<file path="src/rtl/irq_pkg.sv">
// Shared definitions for the parametrised SM83 interrupt controller:
// register-select encoding, dispatch state enum and a width helper.
package irq_pkg;

   localparam logic IF_SEL = 1'b0;
   localparam logic IE_SEL = 1'b1;

   typedef enum logic {
      IDLE = 1'b0,
      DISP = 1'b1
   } state_t;

   function automatic int clog2(input int n);
      int r;
      r = 0;
      while ((1 << r) < n) r = r + 1;
      return r;
   endfunction

endpackage

</file>
<file path="src/rtl/irq_ctrl_n_if.sv">
// Bus between the interrupt controller and the core: request lines,
// IF/IE register port, IME controls and the dispatch handshake.
interface irq_ctrl_n_if #(
   parameter int NUM_IRQ = 8
);
   logic [NUM_IRQ-1:0] CPU_IRQ_TRIG;
   logic               REG_WE;
   logic               REG_SEL;
   logic [NUM_IRQ-1:0] REG_DIN;
   logic [NUM_IRQ-1:0] REG_DOUT;
   logic               IME_EI;
   logic               IME_DI;
   logic               IME_RETI;
   logic               INSTR_DONE;
   logic               DISP_START;
   logic               DISP_ACK;
   logic               IRQ_PENDING;
   logic               WAKE;
   logic               IME;
   logic [15:0]        VECTOR;
   logic               ACK_V;
   logic [NUM_IRQ-1:0] CPU_IRQ_ACK;

   modport master (
      output CPU_IRQ_TRIG, REG_WE, REG_SEL, REG_DIN,
             IME_EI, IME_DI, IME_RETI, INSTR_DONE, DISP_START, DISP_ACK,
      input  REG_DOUT, IRQ_PENDING, WAKE, IME, VECTOR, ACK_V, CPU_IRQ_ACK
   );

   modport slave (
      input  CPU_IRQ_TRIG, REG_WE, REG_SEL, REG_DIN,
             IME_EI, IME_DI, IME_RETI, INSTR_DONE, DISP_START, DISP_ACK,
      output REG_DOUT, IRQ_PENDING, WAKE, IME, VECTOR, ACK_V, CPU_IRQ_ACK
   );
endinterface

</file>
<file path="src/rtl/irq_prio_enc.sv">
// Lowest-index-first priority encoder; bit 0 is the highest priority.
module irq_prio_enc
   import irq_pkg::*;
#(
   parameter  int N  = 8,
   localparam int IW = (clog2(N) < 1) ? 1 : clog2(N)
) (
   input  logic [N-1:0]  req,
   output logic [IW-1:0] idx,
   output logic          valid
);

   // Scan downwards so the lowest set index is the last one written.
   always_comb begin
      idx   = '0;
      valid = 1'b0;
      for (int i = N - 1; i >= 0; i--) begin
         if (req[i]) begin
            idx   = IW'(i);
            valid = 1'b1;
         end
      end
   end

endmodule

</file>
<file path="src/rtl/irq_ctrl_n.sv">
// Interrupt controller: IF/IE registers, IME with delayed EI, live
// fixed-priority arbitration and a two-phase dispatch with the sequencer.
module irq_ctrl_n
   import irq_pkg::*;
#(
   parameter int          NUM_IRQ    = 8,
   parameter logic [15:0] VEC_BASE   = 16'h0040,
   parameter logic [15:0] VEC_STRIDE = 16'h0008
) (
   input logic         CLK,
   input logic         SYNC_RESET,
   irq_ctrl_n_if.slave bus
);

   localparam int IDX_W = (clog2(NUM_IRQ) < 1) ? 1 : clog2(NUM_IRQ);

   logic [NUM_IRQ-1:0] if_q;
   logic [NUM_IRQ-1:0] ie_q;
   logic [NUM_IRQ-1:0] pend;
   logic [NUM_IRQ-1:0] ack_mask;
   logic [NUM_IRQ-1:0] if_next;
   logic               ime_q;
   logic               ei_pend_q;
   logic               irq_pending;
   state_t             state;
   state_t             state_next;
   logic               disp_enter;
   logic               disp_done;
   logic [IDX_W-1:0]   win_idx;
   logic               win_vld;
   logic [15:0]        win_vector;
   logic               ack_v_q;
   logic [NUM_IRQ-1:0] irq_ack_q;
   logic [15:0]        vector_q;

   assign pend = if_q & ie_q;

   irq_prio_enc #(.N(NUM_IRQ)) u_prio (
      .req   (pend),
      .idx   (win_idx),
      .valid (win_vld)
   );

   assign win_vector  = VEC_BASE + (16'(win_idx) * VEC_STRIDE);
   assign irq_pending = ime_q & (|pend) & (state == IDLE);

   assign bus.IRQ_PENDING = irq_pending;
   assign bus.WAKE        = |pend;
   assign bus.IME         = ime_q;
   assign bus.REG_DOUT    = (bus.REG_SEL == IE_SEL) ? ie_q : if_q;
   assign bus.ACK_V       = ack_v_q;
   assign bus.CPU_IRQ_ACK = irq_ack_q;
   assign bus.VECTOR      = vector_q;

   always_comb begin
      state_next = state;
      disp_enter = 1'b0;
      disp_done  = 1'b0;
      case (state)
         IDLE: begin
            if (bus.DISP_START && irq_pending) begin
               state_next = DISP;
               disp_enter = 1'b1;
            end
         end
         DISP: begin
            if (bus.DISP_ACK) begin
               state_next = IDLE;
               disp_done  = 1'b1;
            end
         end
         default: state_next = IDLE;
      endcase
   end

   // IF priority: register write, then ack clear, then new triggers on top.
   always_comb begin
      ack_mask = '0;
      if (disp_done && win_vld) ack_mask[win_idx] = 1'b1;
      if_next = (bus.REG_WE && bus.REG_SEL == IF_SEL) ? bus.REG_DIN : if_q;
      if_next = (if_next & ~ack_mask) | bus.CPU_IRQ_TRIG;
   end

   always_ff @(posedge CLK) begin
      if (SYNC_RESET) state <= IDLE;
      else            state <= state_next;
   end

   always_ff @(posedge CLK) begin
      if (SYNC_RESET) begin
         if_q <= '0;
         ie_q <= '0;
      end else begin
         if_q <= if_next;
         if (bus.REG_WE && bus.REG_SEL == IE_SEL) ie_q <= bus.REG_DIN;
      end
   end

   // DI and dispatch entry both kill a pending EI; a repeated EI is a no-op.
   always_ff @(posedge CLK) begin
      if (SYNC_RESET) begin
         ime_q     <= 1'b0;
         ei_pend_q <= 1'b0;
      end else if (bus.IME_DI || disp_enter) begin
         ime_q     <= 1'b0;
         ei_pend_q <= 1'b0;
      end else begin
         if (bus.IME_RETI) ime_q <= 1'b1;
         if (bus.IME_EI && !ei_pend_q) begin
            ei_pend_q <= 1'b1;
         end else if (ei_pend_q && bus.INSTR_DONE) begin
            ime_q     <= 1'b1;
            ei_pend_q <= 1'b0;
         end
      end
   end

   always_ff @(posedge CLK) begin
      if (SYNC_RESET) begin
         ack_v_q   <= 1'b0;
         irq_ack_q <= '0;
         vector_q  <= 16'h0000;
      end else begin
         ack_v_q   <= disp_done;
         irq_ack_q <= ack_mask;
         if (disp_done) vector_q <= win_vld ? win_vector : 16'h0000;
      end
   end

endmodule
</file>
<file path="src/flat_wrapper.sv">
// flat-port wrapper written by rule: the top's interface ports become plain ports
module irq_ctrl_n_flat import irq_pkg::*;
#(
   parameter int          NUM_IRQ    = 8,
   parameter logic [15:0] VEC_BASE   = 16'h0040,
   parameter logic [15:0] VEC_STRIDE = 16'h0008
)
  (CLK, SYNC_RESET, bus_CPU_IRQ_TRIG, bus_REG_WE, bus_REG_SEL, bus_REG_DIN, bus_IME_EI, bus_IME_DI, bus_IME_RETI, bus_INSTR_DONE, bus_DISP_START, bus_DISP_ACK, bus_REG_DOUT, bus_IRQ_PENDING, bus_WAKE, bus_IME, bus_VECTOR, bus_ACK_V, bus_CPU_IRQ_ACK);
  irq_ctrl_n_if #(.NUM_IRQ(NUM_IRQ)) bus_i ();
  input logic CLK;
  input logic SYNC_RESET;
  input wire logic [$bits(bus_i.CPU_IRQ_TRIG)-1:0] bus_CPU_IRQ_TRIG;
  input wire logic [$bits(bus_i.REG_WE)-1:0] bus_REG_WE;
  input wire logic [$bits(bus_i.REG_SEL)-1:0] bus_REG_SEL;
  input wire logic [$bits(bus_i.REG_DIN)-1:0] bus_REG_DIN;
  input wire logic [$bits(bus_i.IME_EI)-1:0] bus_IME_EI;
  input wire logic [$bits(bus_i.IME_DI)-1:0] bus_IME_DI;
  input wire logic [$bits(bus_i.IME_RETI)-1:0] bus_IME_RETI;
  input wire logic [$bits(bus_i.INSTR_DONE)-1:0] bus_INSTR_DONE;
  input wire logic [$bits(bus_i.DISP_START)-1:0] bus_DISP_START;
  input wire logic [$bits(bus_i.DISP_ACK)-1:0] bus_DISP_ACK;
  output wire logic [$bits(bus_i.REG_DOUT)-1:0] bus_REG_DOUT;
  output wire logic [$bits(bus_i.IRQ_PENDING)-1:0] bus_IRQ_PENDING;
  output wire logic [$bits(bus_i.WAKE)-1:0] bus_WAKE;
  output wire logic [$bits(bus_i.IME)-1:0] bus_IME;
  output wire logic [$bits(bus_i.VECTOR)-1:0] bus_VECTOR;
  output wire logic [$bits(bus_i.ACK_V)-1:0] bus_ACK_V;
  output wire logic [$bits(bus_i.CPU_IRQ_ACK)-1:0] bus_CPU_IRQ_ACK;
  assign bus_i.CPU_IRQ_TRIG = bus_CPU_IRQ_TRIG;
  assign bus_i.REG_WE = bus_REG_WE;
  assign bus_i.REG_SEL = bus_REG_SEL;
  assign bus_i.REG_DIN = bus_REG_DIN;
  assign bus_i.IME_EI = bus_IME_EI;
  assign bus_i.IME_DI = bus_IME_DI;
  assign bus_i.IME_RETI = bus_IME_RETI;
  assign bus_i.INSTR_DONE = bus_INSTR_DONE;
  assign bus_i.DISP_START = bus_DISP_START;
  assign bus_i.DISP_ACK = bus_DISP_ACK;
  assign bus_REG_DOUT = bus_i.REG_DOUT;
  assign bus_IRQ_PENDING = bus_i.IRQ_PENDING;
  assign bus_WAKE = bus_i.WAKE;
  assign bus_IME = bus_i.IME;
  assign bus_VECTOR = bus_i.VECTOR;
  assign bus_ACK_V = bus_i.ACK_V;
  assign bus_CPU_IRQ_ACK = bus_i.CPU_IRQ_ACK;
  irq_ctrl_n #(.NUM_IRQ(NUM_IRQ), .VEC_BASE(VEC_BASE), .VEC_STRIDE(VEC_STRIDE)) u_core (.CLK(CLK), .SYNC_RESET(SYNC_RESET), .bus(bus_i));
endmodule
</file>
<file path="config.mk">
export PLATFORM = asap7
export DESIGN_NAME = irq_ctrl_n_flat
export DESIGN_NICKNAME = d
export VERILOG_FILES = /design/src/rtl/irq_pkg.sv /design/src/rtl/irq_ctrl_n_if.sv /design/src/rtl/irq_prio_enc.sv /design/src/rtl/irq_ctrl_n.sv /design/src/flat_wrapper.sv
export SDC_FILE = /design/constraint.sdc
export NUM_CORES = 1
export LEC_CHECK = 0
export BUFFER_PORTS_ARGS = -buffer_cell BUFx4_ASAP7_75t_R
export CAP_MARGIN = 10
export CORE_MARGIN = 1
export CORE_UTILIZATION = 55
export CORNER = BC
export CTS_CLUSTER_SIZE = 40
export DETAILED_ROUTE_END_ITERATION = 6
export GPL_TIMING_DRIVEN = 0
export PLACE_DENSITY_LB_ADDON = 0.25
export SYNTH_ARGS = -nofsm -noshare
export SYNTH_HDL_FRONTEND = slang
export SYNTH_SLANG_ARGS = --single-unit
export TNS_END_PERCENT = 100
</file>
<file path="constraint.sdc">
# times in ps, capacitances in fF
create_clock -name CLK -period 292 [get_ports CLK]
set_input_delay 58.4 -clock CLK [delete_from_list [all_inputs] [get_ports CLK]]
set_output_delay 58.4 -clock CLK [all_outputs]
set_load 1 [all_outputs]
</file>
# == After elaboration in Yosys (flattened, before gate mapping) ==
# Index checks and enable logic that the tools add are counted.
# op_classes
addsub,1
n_lt_le_gt_ge,2
n_mux,33
n_bitwise,8
n_reduce_logical,12
# ops
cell,n
$mux W3,8
$mux W8,3
$mux W1,19
$and A8 B8 Y8,2
$mux W16,1
$add A7 B6 Y8 const A,1
$not A8 Y8,1
$or A8 B8 Y8,1
$reduce_or A8 Y1,1
$logic_and A1 B1 Y1,7
$lt A3 B4 Y1 const B,1
$demux W1 S3,1
$ge A3 B1 Y1 const B,1
$and A1 B1 Y1,2
$not A1 Y1,2
$pmux W1 S2,1
$reduce_bool A2 Y1,1
$reduce_or A2 Y1,1
$logic_not A1 Y1,1
$logic_or A1 B1 Y1,1
# word_totals
ff_bits,44
inputBits,26
output_inout_bits,36
elab_cells,64

# == Logic depth before layout (Yosys ltp) ==
# depth
depth_word,17
ltp_mapped,6
ltp_nobuf,4

# == Hierarchy ==
# A second synthesis with hierarchy kept.
# unflattened
hier_cells,212
area_unflattened_um2,25.646
# modules_own_cells
module,n_inst,cells_per_inst,area_per_inst_um2,seq_area_each_um2
irq_ctrl_n,1,195,24.203,9.331
irq_prio_enc,1,17,1.443,0.000

# == Worst setup path before layout ==
# No wires, ideal clock.
# synth_timing
path_type,input-to-output
from,in bus_REG_SEL
to,out bus_REG_DOUT[4]
arrival_ps,133.4
required_ps,233.6
slack_ps,100.2
stages,4
n_path_buf,2
cell_sequence,BUFx2 > BUFx2 > NAND2x1 > OA21x2
# synth_via
elab_chain_len,1
# synth_lines
element,line_no,source
from (decl),flat_wrapper.sv:14,input wire logic [$bits(bus_i.REG_SEL)-1:0] bus_REG_SEL;
$mux W8,irq_ctrl_n.sv:50,assign bus.REG_DOUT = (bus.REG_SEL == IE_SEL) ? ie_q : if_q;
to (decl),flat_wrapper.sv:22,output wire logic [$bits(bus_i.REG_DOUT)-1:0] bus_REG_DOUT;
# Every way passes these cells.

# == Worst setup path in the final report ==
# layout_timing
from,reg u_core.ie_q[1]
to,out bus_IRQ_PENDING
# layout_via
elab_chain_len,4
# layout_lines
element,line_no,source
from (decl),irq_ctrl_n.sv:18,logic [NUM_IRQ-1:0] ie_q;
from (signal assigned),irq_ctrl_n.sv:95,if (bus.REG_WE && bus.REG_SEL == IE_SEL) ie_q <= bus.REG_DIN;
$and A8 B8 Y8,irq_ctrl_n.sv:36,assign pend = if_q & ie_q;
$reduce_or A8 Y1,irq_ctrl_n.sv:45,assign irq_pending = ime_q & (|pend) & (state == IDLE);
$and A1 B1 Y1 (2 in a row),irq_ctrl_n.sv:45,
to (decl),flat_wrapper.sv:23,output wire logic [$bits(bus_i.IRQ_PENDING)-1:0] bus_IRQ_PENDING;
# Every way passes these cells.

==> results.cfg <==
[clocking]
clock-sinks = 32
postCtsSetupBuffers = 0
clk_latency_ps = 38
cts-htree-levels = 2
clk_path_buf_depth = 2
cts_resized = 0
cts_buffers = 5
clk_pin_slew_worst_paths_ps = 22
cts_tree = built
cts-root-buf = BUFx2
cts_hold_buf = 0

[pwr]
leakage_nw = 21.0
p_per_area_nw_per_um2 = 11000
peakVddDrop_uv = 2550
totalPowerFinal_uw = 373

[timing]
rsz0062_at_grt = no
clock_skew_ps = 3.39
layout_min_cycle_time_ps = 247
setup_viol = 0
slew_headroom_pct = 85.3
setup_tns_ps = 0
maxSlewViolCount = 0
holdWs_ps = 32.9
hold_violations = 0
finalCritPeriodShare_pct = 84.7
setup_ws_ps = 44.7
tightest_slew_ps = 47.2
clock.fmax_mhz = 4040

[yosys]
syn_area_per_cell_um2 = 0.124
netlist_instances = 212
synth_top_cells_by_area = DFFHQNx1 35%, OA31x2 6.6%, OA211x2 6.6%
synth_top_area_cell = DFFHQNx1
syn-cell-area_um2 = 26.4
synth_top_area_share_pct = 35.4
ys_ff_latch = 32
yosys.cell_types.count = 30
synth_seq_area_share_pct = 35.4
synth_warnings = 1

[place]
place_hpwl_um = 410
post-place-ws_ps = 52.3
port_buffers = 48
gp_congestion = 0.505
post_dp_cell_area_um2 = 33.2
dp_cells = 321

[min_path]
hold_path.class = in2reg
hp-start = SYNC_RESET
holdPathEnd = u_core.if_q[1]
whs_path_depth = 2

[floorplanning]
die_w_um = 8.92
die_area_um2 = 79.6
ios = 62
core_area_um2 = 46.3
die_h_um = 8.92
start_util_pct = 56.9
core.rowCount = 25

[outcome]
status = completed

[final_layout]
diodes = 0
syn_to_final_growth_pct = 28.5
num-fill-cells = 264
post-route-cell-area_um2 = 33.9
seqCellArea_um2 = 9.33
layoutNonFillerInstCount = 329
drive_above_1_share_pct = 50.2
final_util_pct = 73.2
multiInputGateArea_um2 = 13.5
fin_nets = 304

[grt]
grt_max_degree = 11
grt_pass1_wl_um = 802
grt.overflow.total = 0
grt.total_usage_pct = 8.02
grt_pass1_vias = 1913

[drt]
drt-initial-drc-count = 39
m2_length_um = 177
dr_wl_m4_um = 57
drtPass1Iterations = 3
drt_wl_total_um = 490
drc_errors = 0
detail-route-antenna-nets = 0
drt-wirelength-per-cell_um = 1.49
routed_via_density = 6.08
vias = 2001
dr_wl_m3_um = 224

[setup_path]
rr_startpoint = u_core.ie_q[1]
critPathLaunchType = flip-flop
cp-end-kind = primary output
critical_path_class = reg2out
r2r-end = u_core.ei_pend_q
slowest_delay_ps = 56
worstPathRequired_ps = 234
critPathMaxFanout = 6
cp_data_arrival_time_ps = 189
crit_chain = OAI22x1 > OR4x1 > BUFx3 > AND3x1 > BUFx4
cp_slowest_cell = DFFHQNx1
r2r_setup_slack_ps = 129
path_buf_inv = 2
cpLargestDelayFamily = flip-flops
reg2regPathDepth = 5

[run]
drv_cap = 0
## where the power goes
| group | total, mW | switching (mW) | internal [mW] |
|---|---|---|---|
| Combinational | 0.0951 | 0.0405 | 0.0546 |
| Clock | 0.0987 | 0.0574 | 0.0413 |
| Sequential | 0.179 | 0.00773 | 0.171 |
| Total | 0.373 | 0.106 | 0.267 |
## area by class of cell
class	count	share of cell area, %
clock buffers	7	1.76
well taps	50	4.30
tie cells	12	1.55
inverters	33	4.30
repair buffers	48	14.5
plain buffers	23	5.90
multi-input cells	123	39.9
flip-flops and latches	32	27.6
clock inverters	1	0.215
## cells in the mapped netlist
cell type and instances:
INVx2 1, AO21x1 8, AND2x2 12, AO21x2 1, OR3x1 5, OA22x2 4
AOI21x1 3, AOI211x1 1, NAND2x2 1, BUFx6f 4, AND4x1 1, OA222x2 1
TIELOx1 1, AND3x1 12, OA211x2 15, DFFHQNx1 32, OA21x2 15, OR2x2 2
INVx1 32, AO22x1 1, BUFx3 2, OAI22x1 4, AO32x2 1, OR4x1 3
OR5x1 2, AO32x1 2, NOR2x1 3, BUFx2 17, NAND2x1 18, OA31x2 8
## layer usage
layer	up-vias	part of all wire [%]	GRT usage (%)
M2	1019	36	15.6
M6	0	0	0
M5	0	6.3	3.74
M7	-	0	0
M4	32	12	4.41
M3	115	46	15.5
M1	835	-	-
## worst max-delay path by stage
stage,start,to,depth (start not counted)
final,u_core.ie_q[1],bus_IRQ_PENDING,5
after CTS,u_core.ie_q[1],bus_IRQ_PENDING,5
after global placement,bus_REG_SEL,bus_REG_DOUT[3],6
after floorplan,bus_REG_SEL,bus_REG_DOUT[4],4
after detailed placement,bus_REG_SEL,bus_REG_DOUT[3],6
after global routing,u_core.ie_q[1],bus_IRQ_PENDING,5
## logic make-up after synthesis
family,count (synthesis),synth area share [%]
and+or+nand+nor,59,20.2
buffers and inverters,56,13.1
DFF,32,35.4
AOI/OAI and AO/OA,64,31.1
other,1,0.166
## registers in the layout, summed over array words and instances (netlist names)
register                flops
u_core.bus.CPU_IRQ_ACK      8
u_core.ie_q                 8
u_core.if_q                 8
u_core.bus.VECTOR           4
u_core.bus.ACK_V            1
u_core.bus.IME              1
u_core.ei_pend_q            1
u_core.state                1
## worst register-to-register path, stage by stage (launching register included)
cell	delay, ps
DFFHQNx1	56
OAI22x1	20
OR4x1	29
BUFx3	16
AOI211x1	13
OA211x2	21
## cell usage in the layout (no fill, tap or decap), types with 2 or more instances in the layout
cell type	netlist	routed
OA31x2	8	8
OR3x1	5	5
OA22x2	4	4
BUFx3	2	2
OA21x2	15	15
OR5x1	2	2
NAND2x1	18	18
AO32x1	2	2
AND3x1	12	12
OAI22x1	4	4
AOI21x1	3	3
OR2x2	2	2
AND2x2	12	12
INVx1	32	32
TIELOx1	1	12
BUFx4	0	48
AO21x1	8	8
DFFHQNx1	32	32
OA211x2	15	15
NOR2x1	3	3
OR4x1	3	3
BUFx4f	0	2
BUFx2	17	22
BUFx6f	4	4
No activity file was read; power rests on OpenSTA's default activity.
